### src/rtl/seq_pkg.sv
// seq_pkg: constants and types shared by the LFSR sequencer and the
// playback side (seq_player).
//   SEQ_ADDR_W  - nibble RAM address width
//   SEQ_DATA_W  - stored entry width
//   SEQ_DEPTH   - number of RAM entries, also the maximum play length
//   player_state_e - playback FSM state encoding
package seq_pkg;

    localparam int SEQ_ADDR_W = 5;
    localparam int SEQ_DATA_W = 4;
    localparam int SEQ_DEPTH  = 32;

    typedef enum logic [2:0] {
        ST_IDLE    = 3'd0,
        ST_READ    = 3'd1,
        ST_CAPTURE = 3'd2,
        ST_PRESENT = 3'd3,
        ST_DONE    = 3'd4,
        ST_GAP     = 3'd5
    } player_state_e;

endpackage

### src/rtl/seq_gap_timer.sv
// seq_gap_timer: small down-counter used to time the blank gap between
// played entries.
// Ports:
//   clk      - clock, rising edge
//   rst      - asynchronous active-low reset
//   load     - load load_val into the counter
//   load_val - terminal distance; expired asserts load_val cycles after load
//   expired  - counter has reached zero
module seq_gap_timer #(
    parameter int W = 3
) (
    input  logic         clk,
    input  logic         rst,
    input  logic         load,
    input  logic [W-1:0] load_val,
    output logic         expired
);

    logic [W-1:0] cnt_q;
    logic [W-1:0] cnt_d;

    always_comb begin
        cnt_d = cnt_q;
        if (load) begin
            cnt_d = load_val;
        end else if (cnt_q != '0) begin
            cnt_d = cnt_q - 1'b1;
        end
    end

    always_ff @(posedge clk or negedge rst) begin
        if (!rst) begin
            cnt_q <= '0;
        end else begin
            cnt_q <= cnt_d;
        end
    end

    assign expired = (cnt_q == '0);

endmodule

### src/rtl/seq_player.sv
// seq_player: plays back entries 0..len-1 of the sequencer's nibble RAM on a
// valid/ready stream and pulses finish once the last entry is accepted.
// Optional feature macro: SEQ_PLAYER_GAP_EN inserts GAP_CYCLES blank cycles
// between entries (not after the last one).
//
// state   | meaning
// --------+-----------------------------------------------------------
// IDLE    | waiting for start; len sampled here
// READ    | rd_en high for one cycle at rd_addr
// CAPTURE | RAM data arrives; latched into out_data at the next edge
// PRESENT | out_valid high, waiting for out_ready
// GAP     | blank cycles between entries (SEQ_PLAYER_GAP_EN only)
// DONE    | one-cycle finish pulse, then back to IDLE
//
// Ports:
//   clk, rst            - clock (rising) and async active-low reset
//   start, len          - begin playback of len entries (0 = empty, clamps to DEPTH)
//   rd_en, rd_addr      - RAM read strobe/address
//   rd_data             - RAM data, valid one cycle after rd_en
//   out_data, out_valid - presented entry
//   out_ready           - consumer accepts
//   busy, finish        - playback in progress / one-cycle done pulse
module seq_player
    import seq_pkg::*;
#(
    parameter int ADDR_W = SEQ_ADDR_W,
    parameter int DATA_W = SEQ_DATA_W,
    parameter int DEPTH  = SEQ_DEPTH
`ifdef SEQ_PLAYER_GAP_EN
    ,
    parameter int GAP_CYCLES = 4
`endif
) (
    input  logic              clk,
    input  logic              rst,
    input  logic              start,
    input  logic [ADDR_W:0]   len,
    output logic              rd_en,
    output logic [ADDR_W-1:0] rd_addr,
    input  logic [DATA_W-1:0] rd_data,
    output logic [DATA_W-1:0] out_data,
    output logic              out_valid,
    input  logic              out_ready,
    output logic              busy,
    output logic              finish
);

    localparam logic [ADDR_W:0] DEPTH_L = (ADDR_W + 1)'(DEPTH);

    player_state_e     state_q,     state_d;
    logic              rd_en_q,     rd_en_d;
    logic [ADDR_W-1:0] rd_addr_q,   rd_addr_d;
    logic [DATA_W-1:0] out_data_q,  out_data_d;
    logic              out_valid_q, out_valid_d;
    logic              busy_q,      busy_d;
    logic              finish_q,    finish_d;
    logic [ADDR_W:0]   remaining_q, remaining_d;

`ifdef SEQ_PLAYER_GAP_EN
    localparam int GAP_W = (GAP_CYCLES > 1) ? $clog2(GAP_CYCLES) : 1;
    // Loaded on the transfer edge; GAP then lasts GAP_CYCLES cycles.
    localparam logic [GAP_W-1:0] GAP_LOAD = GAP_W'((GAP_CYCLES > 0) ? GAP_CYCLES - 1 : 0);

    logic gap_load;
    logic gap_expired;

    seq_gap_timer #(
        .W (GAP_W)
    ) u_gap_timer (
        .clk      (clk),
        .rst      (rst),
        .load     (gap_load),
        .load_val (GAP_LOAD),
        .expired  (gap_expired)
    );
`endif

    always_comb begin
        state_d     = state_q;
        rd_en_d     = rd_en_q;
        rd_addr_d   = rd_addr_q;
        out_data_d  = out_data_q;
        out_valid_d = out_valid_q;
        busy_d      = busy_q;
        finish_d    = 1'b0;
        remaining_d = remaining_q;
`ifdef SEQ_PLAYER_GAP_EN
        gap_load    = 1'b0;
`endif
        case (state_q)
            ST_IDLE: begin
                if (start) begin
                    if (len != '0) begin
                        state_d     = ST_READ;
                        busy_d      = 1'b1;
                        rd_en_d     = 1'b1;
                        rd_addr_d   = '0;
                        remaining_d = (len > DEPTH_L) ? DEPTH_L : len;
                    end else begin
                        state_d  = ST_DONE;
                        finish_d = 1'b1;
                        busy_d   = 1'b0;
                    end
                end
            end
            ST_READ: begin
                rd_en_d = 1'b0;
                state_d = ST_CAPTURE;
            end
            ST_CAPTURE: begin
                out_data_d  = rd_data;
                out_valid_d = 1'b1;
                state_d     = ST_PRESENT;
            end
            ST_PRESENT: begin
                if (out_ready) begin
                    out_valid_d = 1'b0;
                    remaining_d = remaining_q - 1'b1;
                    if (remaining_q == (ADDR_W + 1)'(1)) begin
                        state_d  = ST_DONE;
                        finish_d = 1'b1;
                        busy_d   = 1'b0;
                    end else begin
                        rd_addr_d = rd_addr_q + 1'b1;
`ifdef SEQ_PLAYER_GAP_EN
                        if (GAP_CYCLES > 0) begin
                            state_d  = ST_GAP;
                            gap_load = 1'b1;
                        end else begin
                            state_d = ST_READ;
                            rd_en_d = 1'b1;
                        end
`else
                        state_d = ST_READ;
                        rd_en_d = 1'b1;
`endif
                    end
                end
            end
`ifdef SEQ_PLAYER_GAP_EN
            ST_GAP: begin
                if (gap_expired) begin
                    state_d = ST_READ;
                    rd_en_d = 1'b1;
                end
            end
`endif
            ST_DONE: begin
                rd_addr_d = '0;
                state_d   = ST_IDLE;
            end
            default: begin
                state_d     = ST_IDLE;
                rd_en_d     = 1'b0;
                out_valid_d = 1'b0;
                busy_d      = 1'b0;
            end
        endcase
    end

    always_ff @(posedge clk or negedge rst) begin
        if (!rst) begin
            state_q     <= ST_IDLE;
            rd_en_q     <= 1'b0;
            rd_addr_q   <= '0;
            out_data_q  <= '0;
            out_valid_q <= 1'b0;
            busy_q      <= 1'b0;
            finish_q    <= 1'b0;
            remaining_q <= '0;
        end else begin
            state_q     <= state_d;
            rd_en_q     <= rd_en_d;
            rd_addr_q   <= rd_addr_d;
            out_data_q  <= out_data_d;
            out_valid_q <= out_valid_d;
            busy_q      <= busy_d;
            finish_q    <= finish_d;
            remaining_q <= remaining_d;
        end
    end

    assign rd_en     = rd_en_q;
    assign rd_addr   = rd_addr_q;
    assign out_data  = out_data_q;
    assign out_valid = out_valid_q;
    assign busy      = busy_q;
    assign finish    = finish_q;

endmodule

### config.mk
export PLATFORM = asap7
export DESIGN_NAME = seq_player
export DESIGN_NICKNAME = d
export VERILOG_FILES = /design/src/rtl/seq_pkg.sv /design/src/rtl/seq_gap_timer.sv /design/src/rtl/seq_player.sv
export SDC_FILE = /design/constraint.sdc
export NUM_CORES = 1
export LEC_CHECK = 0
export BUFFER_PORTS_ARGS = -buffer_cell BUFx2_ASAP7_75t_R
export CAP_MARGIN = 20
export CORE_MARGIN = 1
export CORE_UTILIZATION = 50
export CORNER = TC
export DETAILED_ROUTE_END_ITERATION = 10
export PLACE_DENSITY = 0.74
export SLEW_MARGIN = 0
export SYNTH_ARGS = -nofsm -noshare
export SYNTH_HDL_FRONTEND = slang
export SYNTH_SLANG_ARGS = --single-unit
### constraint.sdc
# times in ps, capacitances in fF
create_clock -name clk -period 240 [get_ports clk]
set_clock_uncertainty 10 [all_clocks]
set_input_delay 24 -clock clk [delete_from_list [all_inputs] [get_ports clk]]
set_output_delay 24 -clock clk [all_outputs]
set_load 1 [all_outputs]
==> results by group, run 1 <==
Clock network
  – Clock buffer count from CTS: 3
  – Clock Latency Late Sink: 48 ps
  – Clk buf depth: 2
  – Clk slew on worst S/H paths: ~38 ps
  – H-tree depth: 1
  – TritonCTS clock tree: built
  – Root buffer cell: BUFx2
  – TritonCTS Sinks: 22

Floorplanning
  – Die area: 68.6 sq um
  – Site Rows: 22
  – Die Wd: 8.29 microns
  – Initial Util: 53.6%
  – Die Y: around 8.3 microns
  – Core Area: ~37 sq um
  – I/O pin cnt: 27

Timing
  – Setup WS post-layout: -22.6 ps
  – Slew Limit Fails: 0
  – Worst-margin pin slew: 101 ps
  – Worst slew margin: between 60% and 70%
  – Fmax: 3810 MHz
  – Final period utilization: 109%
  – Finish-stage setup viols: 13
  – Final setup TNS: -209 ps
  – Fin. Hold Viols: 0
  – RSZ-0062 raised after global routing: true
  – Min Tclk post-route: ~260 ps

Detailed routing
  – Via Count: 1758
  – M4 wire len: about 40 microns
  – DRT Pass-1 Iters: 2
  – Antenna Nets Post-Route: 0
  – WL final: about 440 microns
  – WL M2: around 160 microns
  – Via/cell ratio: 6.23
  – Per-cell routed wire length: 1.54 microns
  – Residual DRC: 0
  – DR WL M3: 215 microns
  – Initial DRC count: 23

Finish
  – Final Cell Area: 28.4 sq um
  – Final net count: 253
  – N_diodes: 0
  – Synthesis-to-finish area growth: 43.5%
  – Share of cells above drive strength 1: 47.5%
  – Final core occ: 76.9%

Synthesis
  – Post-synthesis cell type count: 34
  – Syn Inst Count: 145
  – Dominant cell by count in the synthesized netlist: DFFASRHQNx1
  – Area contributors post-synth: DFFASRHQNx1 (42%), AO21x1 (6.2%), INVx1 (4.6%)
  – Area fraction of the dominant cell type after synthesis: 42.2%
  – Synthesized cell area: around 20 sq um
  – Avg Synthesized Cell Area: 0.136 sq um
  – Ys async rst share: 100%
  – Top_reg_cell synth: DFFASRHQNx1
  – Synth area leader: DFFASRHQNx1
  – Synth warnings: 1
  – Yosys reg bits: 22
  – Register area share after synthesis: 42.2%
  – Synth cell count leaders: DFFASRHQNx1 (22), INVx1 (21), AO21x1 (14)

Global routing
  – Vias in the first global route: 1663
  – Largest net degree at the start of global routing: 23
  – M3 usage: 16.9%
  – Most used routing layer in global routing: M2
  – Grt ovf: 0
  – Gr usage total: between 8 and 9%
  – GRT M2 Usage: 17.5%
  – First-pass GRT wire length: 721 microns
  – M4 global-route usage: between 2 and 2.5%

Critical path
  – CP max-delay cell: DFFASRHQNx1
  – Worst-path fanout max: 8
  – Reg2Reg Depth: 5
  – Worst-path cell chain: INVx2 > OR3x1 > AOI22x1 > OA21x2 > OA21x2
  – Flop2flop setup slack: -23 ps
  – CP max stage delay: 87 ps
  – CP Launch Type: flip-flop
  – CP Class: flip-flop to flip-flop
  – Reg2reg start: state_q[2]
  – Req. time, crit path: about 260 ps
  – Crit path capture type: flip-flop
  – CP arrival: 286 ps
  – Reg2reg end: remaining_q[1]
  – Crit-path most repeated cell: OA21x2

Power and ir drop
  – Power density over the cells: 26300 mW/mm^2
  – Reg power frac: 25.8%
  – Clock power frac: 8.0%
  – Pint: 453 uW
  – Leakage: 21.3 nW
  – Worst IR Drop VDD: 8.77 mV
  – Switching share of power: 39.3%
  – Psw: around 300 uW
  – Combinational fraction of design power: 66.2%
  – Pwr Total: around 750 uW

Run status
  – Status: complete, but fails checks
  – Failing checks: negative setup slack

Min path
  – Worst Hold Class: primary input to asynchronous set/reset pin

Place
  – DP Worst Slack: -15.4 ps
  – Dpl cell area: 26.2 sq um
  – Final GP Congestion: 0.517
  – IO buf count: 26
  – Detailed placement HPWL: around 320 microns

Job
  – Max-Cap Viols: 0
-- stage by stage --
step	instances	hold slack (ps)
2_1_floorplan	166	-7.16
3_3_place_gp	259	31.8
3_5_place_dp	259	32.6
4_1_cts	280	0.204
5_1_grt	282	4.28
6_report	282	3.60
-- worst max-delay path by stage --
stage                     cells past startpoint  slack, ps             end  startpoint
after floorplan                               6        -18  remaining_q[1]  state_q[2]
after global placement                        6        -11      rd_addr[3]      len[3]
after detailed placement                      6        -15  remaining_q[3]  state_q[0]
after CTS                                     5        -19  remaining_q[1]  state_q[2]
after global routing                          5        -28  remaining_q[1]  state_q[2]
final                                         5        -23  remaining_q[1]  state_q[2]
-- area by class of cell --
cell class	instances	area [sq um]
clock buffers	4	0.394
fillers	184	8.53
inverters	22	1.01
multi-input cells	94	10.3
flip-flops and latches	22	8.34
well taps	44	1.28
tie cells	22	0.962
repair buffers	74	6.04
-- flip-flops by register name (all words and copies together) (netlist names) --
| name | flops |
|---|---|
| busy | 1 |
| finish | 1 |
| out_data | 4 |
| out_valid | 1 |
| rd_addr | 5 |
| rd_en | 1 |
| remaining_q | 6 |
| state_q | 3 |
-- routing by layer --
| layer | vias up | share of wire (%) |
|---|---|---|
| M7 | - | 0 |
| M6 | 0 | 0 |
| M5 | 0 | 4.4 |
| M4 | 18 | 9.2 |
| M3 | 102 | 49 |
| M2 | 955 | 37 |
| M1 | 683 | - |
-- placed cells by master, fill, tap and decap left out, drive strengths merged, types with 5 or more instances in the layout --
master,netlist,final
AND2,5,5
AND3,9,9
AO21,15,15
BUF,6,78
DFFASRHQN,22,22
INV,22,22
NAND2,5,5
NOR2,8,8
OA21,9,9
OR3,6,6
TIEHI,1,22
-- power by group through the flow --
| stage | sequential (mW) | combinational (mW) | clock [mW] |
|---|---|---|---|
| finish | 0.193 | 0.495 | 0.0598 |
| global route | 0.195 | 0.514 | 0.0636 |
| CTS | 0.192 | 0.491 | 0.0610 |
| detailed placement | 0.196 | 0.467 | 0 |
| global placement | 0.194 | 0.461 | 0 |
| floorplan | 0.200 | 0.329 | 0 |
-- logic make-up after synthesis --
group	count (synthesis)	share of synthesized area, %
AOI/OAI and AO/OA	48	27.6
DFF	22	42.2
buffers and inverters	28	7.68
other	1	0.221
and+or+nand+nor	46	22.3
-- critical path: cells and delay by family (launching register included) --
kind / cells / cell delay, ps
simple gates: 1 / 38
buf+inv: 1 / 19
compound gates: 3 / 92
flops: 1 / 87
-- what timing repair did --
item	4_1_cts	5_1_grt
setup buffers	2	1
pin swaps	10	8
gates cloned	0	0
endpoints found under the setup margin	12	14
endpoints found under the hold margin	30	1
gates resized for setup	6	0
hold buffers	15	1
Note: power is estimated with default switching activity, not from simulation.
==> inputs of run 2 (changes only) <==
--- a/config.mk
+++ b/config.mk
@@ -7,8 +7,10 @@
 export LEC_CHECK = 0
 export BUFFER_PORTS_ARGS = -buffer_cell BUFx2_ASAP7_75t_R
 export CAP_MARGIN = 20
+export CELL_PAD_IN_SITES_DETAIL_PLACEMENT = 0
+export CELL_PAD_IN_SITES_GLOBAL_PLACEMENT = 1
 export CORE_MARGIN = 1
-export CORE_UTILIZATION = 50
+export CORE_UTILIZATION = 40
 export CORNER = TC
 export DETAILED_ROUTE_END_ITERATION = 10
 export PLACE_DENSITY = 0.74
==> run 2 against run 1 <==
Compared with the run above:
- the flow still finishes with violations (negative setup slack)
- routed wire length fell by 2.3%
- first-iteration DRC count up 35%
- final cell count up 3.2%
- clock-buffer cell count down 1
- largest power group unchanged
==> results by group, run 2 (same netlist as run 1, synthesis figures left out) <==
Run status
  – Status: complete, but fails checks
  – Failing checks: negative setup slack

Job
  – Max-Cap Viols: 0

Detailed routing
  – Via Count: 1775
  – DRT Pass-1 Iters: 3
  – Via/cell ratio: 6.10
  – WL final: 425 microns
  – DR WL M3: roughly 210 microns
  – M4 wire len: 40 microns
  – WL M2: 162 microns
  – Per-cell routed wire length: 1.46 microns
  – Initial DRC count: 31
  – Residual DRC: 0
  – Antenna Nets Post-Route: 0

Critical path
  – Worst-path cell chain: BUFx6f > OR2x2 > OAI22x1 > AOI22x1 > OA21x2 > OAI22x1
  – CP Class: flip-flop to flip-flop
  – Crit-path most repeated cell: OAI22x1
  – CP delay by family, top: compound AO/OA/AOI/OAI gates
  – CP arrival: about 280 ps
  – Worst-path fanout max: 8
  – CP bufs+invs: 1
  – Req. time, crit path: 262 ps
  – CP max stage delay: 66 ps
  – CP max-delay cell: DFFASRHQNx1
  – Crit path capture type: flip-flop
  – CP Launch Type: flip-flop

Power and ir drop
  – Power density over the cells: 25800 mW/mm^2
  – Leakage: 21.8 nW
  – Worst IR Drop VDD: 5.60 mV

Finish
  – Max FFs per register: 6
  – Share of cells above drive strength 1: a little under half
  – N_diodes: 0
  – Synthesis-to-finish area growth: 45.4%
  – Final net count: 257
  – Most frequent cells in the layout: BUFx2 (45), BUFx3 (32), DFFASRHQNx1 (22), TIEHIx1 (22), INVx1 (19)
  – Multi-input gate area: approximately 10 sq um
  – Top reg by flops: remaining_q
  – Commonest non-fill, non-tap cell in the layout: BUFx2
  – Final core occ: 61.1%
  – Fill count: 268
  – Sequential Area: between 8 and 9 sq um

Clock network
  – Clock buffer count from CTS: 3
  – Clk buf depth: 2
  – Clk slew on worst S/H paths: 41 ps
  – Clock Latency Late Sink: 49 ps
  – TritonCTS clock tree: built
  – H-tree depth: 1
  – Root buffer cell: BUFx2
  – TritonCTS Sinks: 22

Global routing
  – Largest net degree at the start of global routing: 23
  – Grt ovf: 0
  – Gr usage total: 6.86%
  – Vias in the first global route: 1694
  – First-pass GRT wire length: 711 microns

Floorplanning
  – Site Rows: 25
  – Core Area: 47.0 sq um
  – Die area: 81.5 sq um
  – Die Y: 9.03 microns
  – Initial Util: 42.0%
  – Die Wd: 9.03 microns
  – I/O pin cnt: 27

Timing
  – Fmax: 3920 MHz
  – RSZ-0062 raised after global routing: true
  – Setup WS post-layout: -15.1 ps
  – Hold slack: 1.93 ps
  – Min Tclk post-route: 255 ps
  – Final period utilization: 106%
  – Finish-stage setup viols: 11
  – Slew Limit Fails: 0
  – Fin. Hold Viols: 0
  – Worst slew margin: 67.4%
  – Worst-margin pin slew: 104 ps

Place
  – IO buf count: 26
  – Detailed placement HPWL: roughly 320 microns
  – Final GP Congestion: approximately 0.53

Min path
  – Worst Hold Class: primary input to asynchronous set/reset pin
run 2: metal layers:
metal	global-route usage (%)	part of all wire (%)	vias up
M7	0	0	-
M6	0	0	0
M5	2.34	3.5	0
M4	1.67	9.4	17
M3	13.8	49	104
M2	15.5	38	964
M1	-	-	690
run 2: path summary, 6_finish.rpt:
kind	slack, ps	end	startpoint	cells after the start
setup / recovery	-15	remaining_q[3]	state_q[0]	6
hold / removal	2	rd_addr[1]	rst	3
setup reg to reg	-15	remaining_q[3]	state_q[0]	6
hold reg to reg	57	rd_en	rd_en	2
max in group asynchronous	185	state_q[1]	rst	3
min in group clk	11	remaining_q[3]	len[3]	5
run 2: final cells by class:
class                      count  area share [%]
tap                           50            5.08
clock buffer                   3           0.761
inverter                      22            3.55
multi-input combinational     94            35.8
timing repair buffer          78            22.4
tie                           22            3.35
sequential                    22            29.0
run 2: stage by stage:
stage	area (sq um)	setup WS [ps]	total power, mW	cells	TNS [ps]
CTS	28.5	-14.4	0.738	289	-116
global placement	26.4	-15.7	0.663	265	-121
floorplan	21.0	-18.1	0.529	166	-73.0
detailed placement	26.4	-16.1	0.666	265	-129
finish	28.7	-15.1	0.741	291	-123
global route	28.7	-27.1	0.770	291	-225
run 2: power by group:
part / switching [mW] / internal, mW
Clock: 0.0336 / 0.0131
Combinational: 0.229 / 0.273
Sequential: 0.0303 / 0.162
Total: 0.293 / 0.448
run 2: timing repair:
item / in CTS / in global routing
gates resized for setup: 6 / 1
hold buffers: 15 / 1
setup buffers: 6 / 1
endpoints found under the setup margin: 11 / 12
pin swaps: 7 / 7
endpoints found under the hold margin: 30 / 1
gates cloned: 0 / 0
run 2: worst reg2reg max path: cells and delay by family, from the launching register on:
family                 cells  stage delay [ps]
buffers and inverters      1               27
DFF                        1               66
and+or+nand+nor            1               27
AOI/OAI and AO/OA          4              109
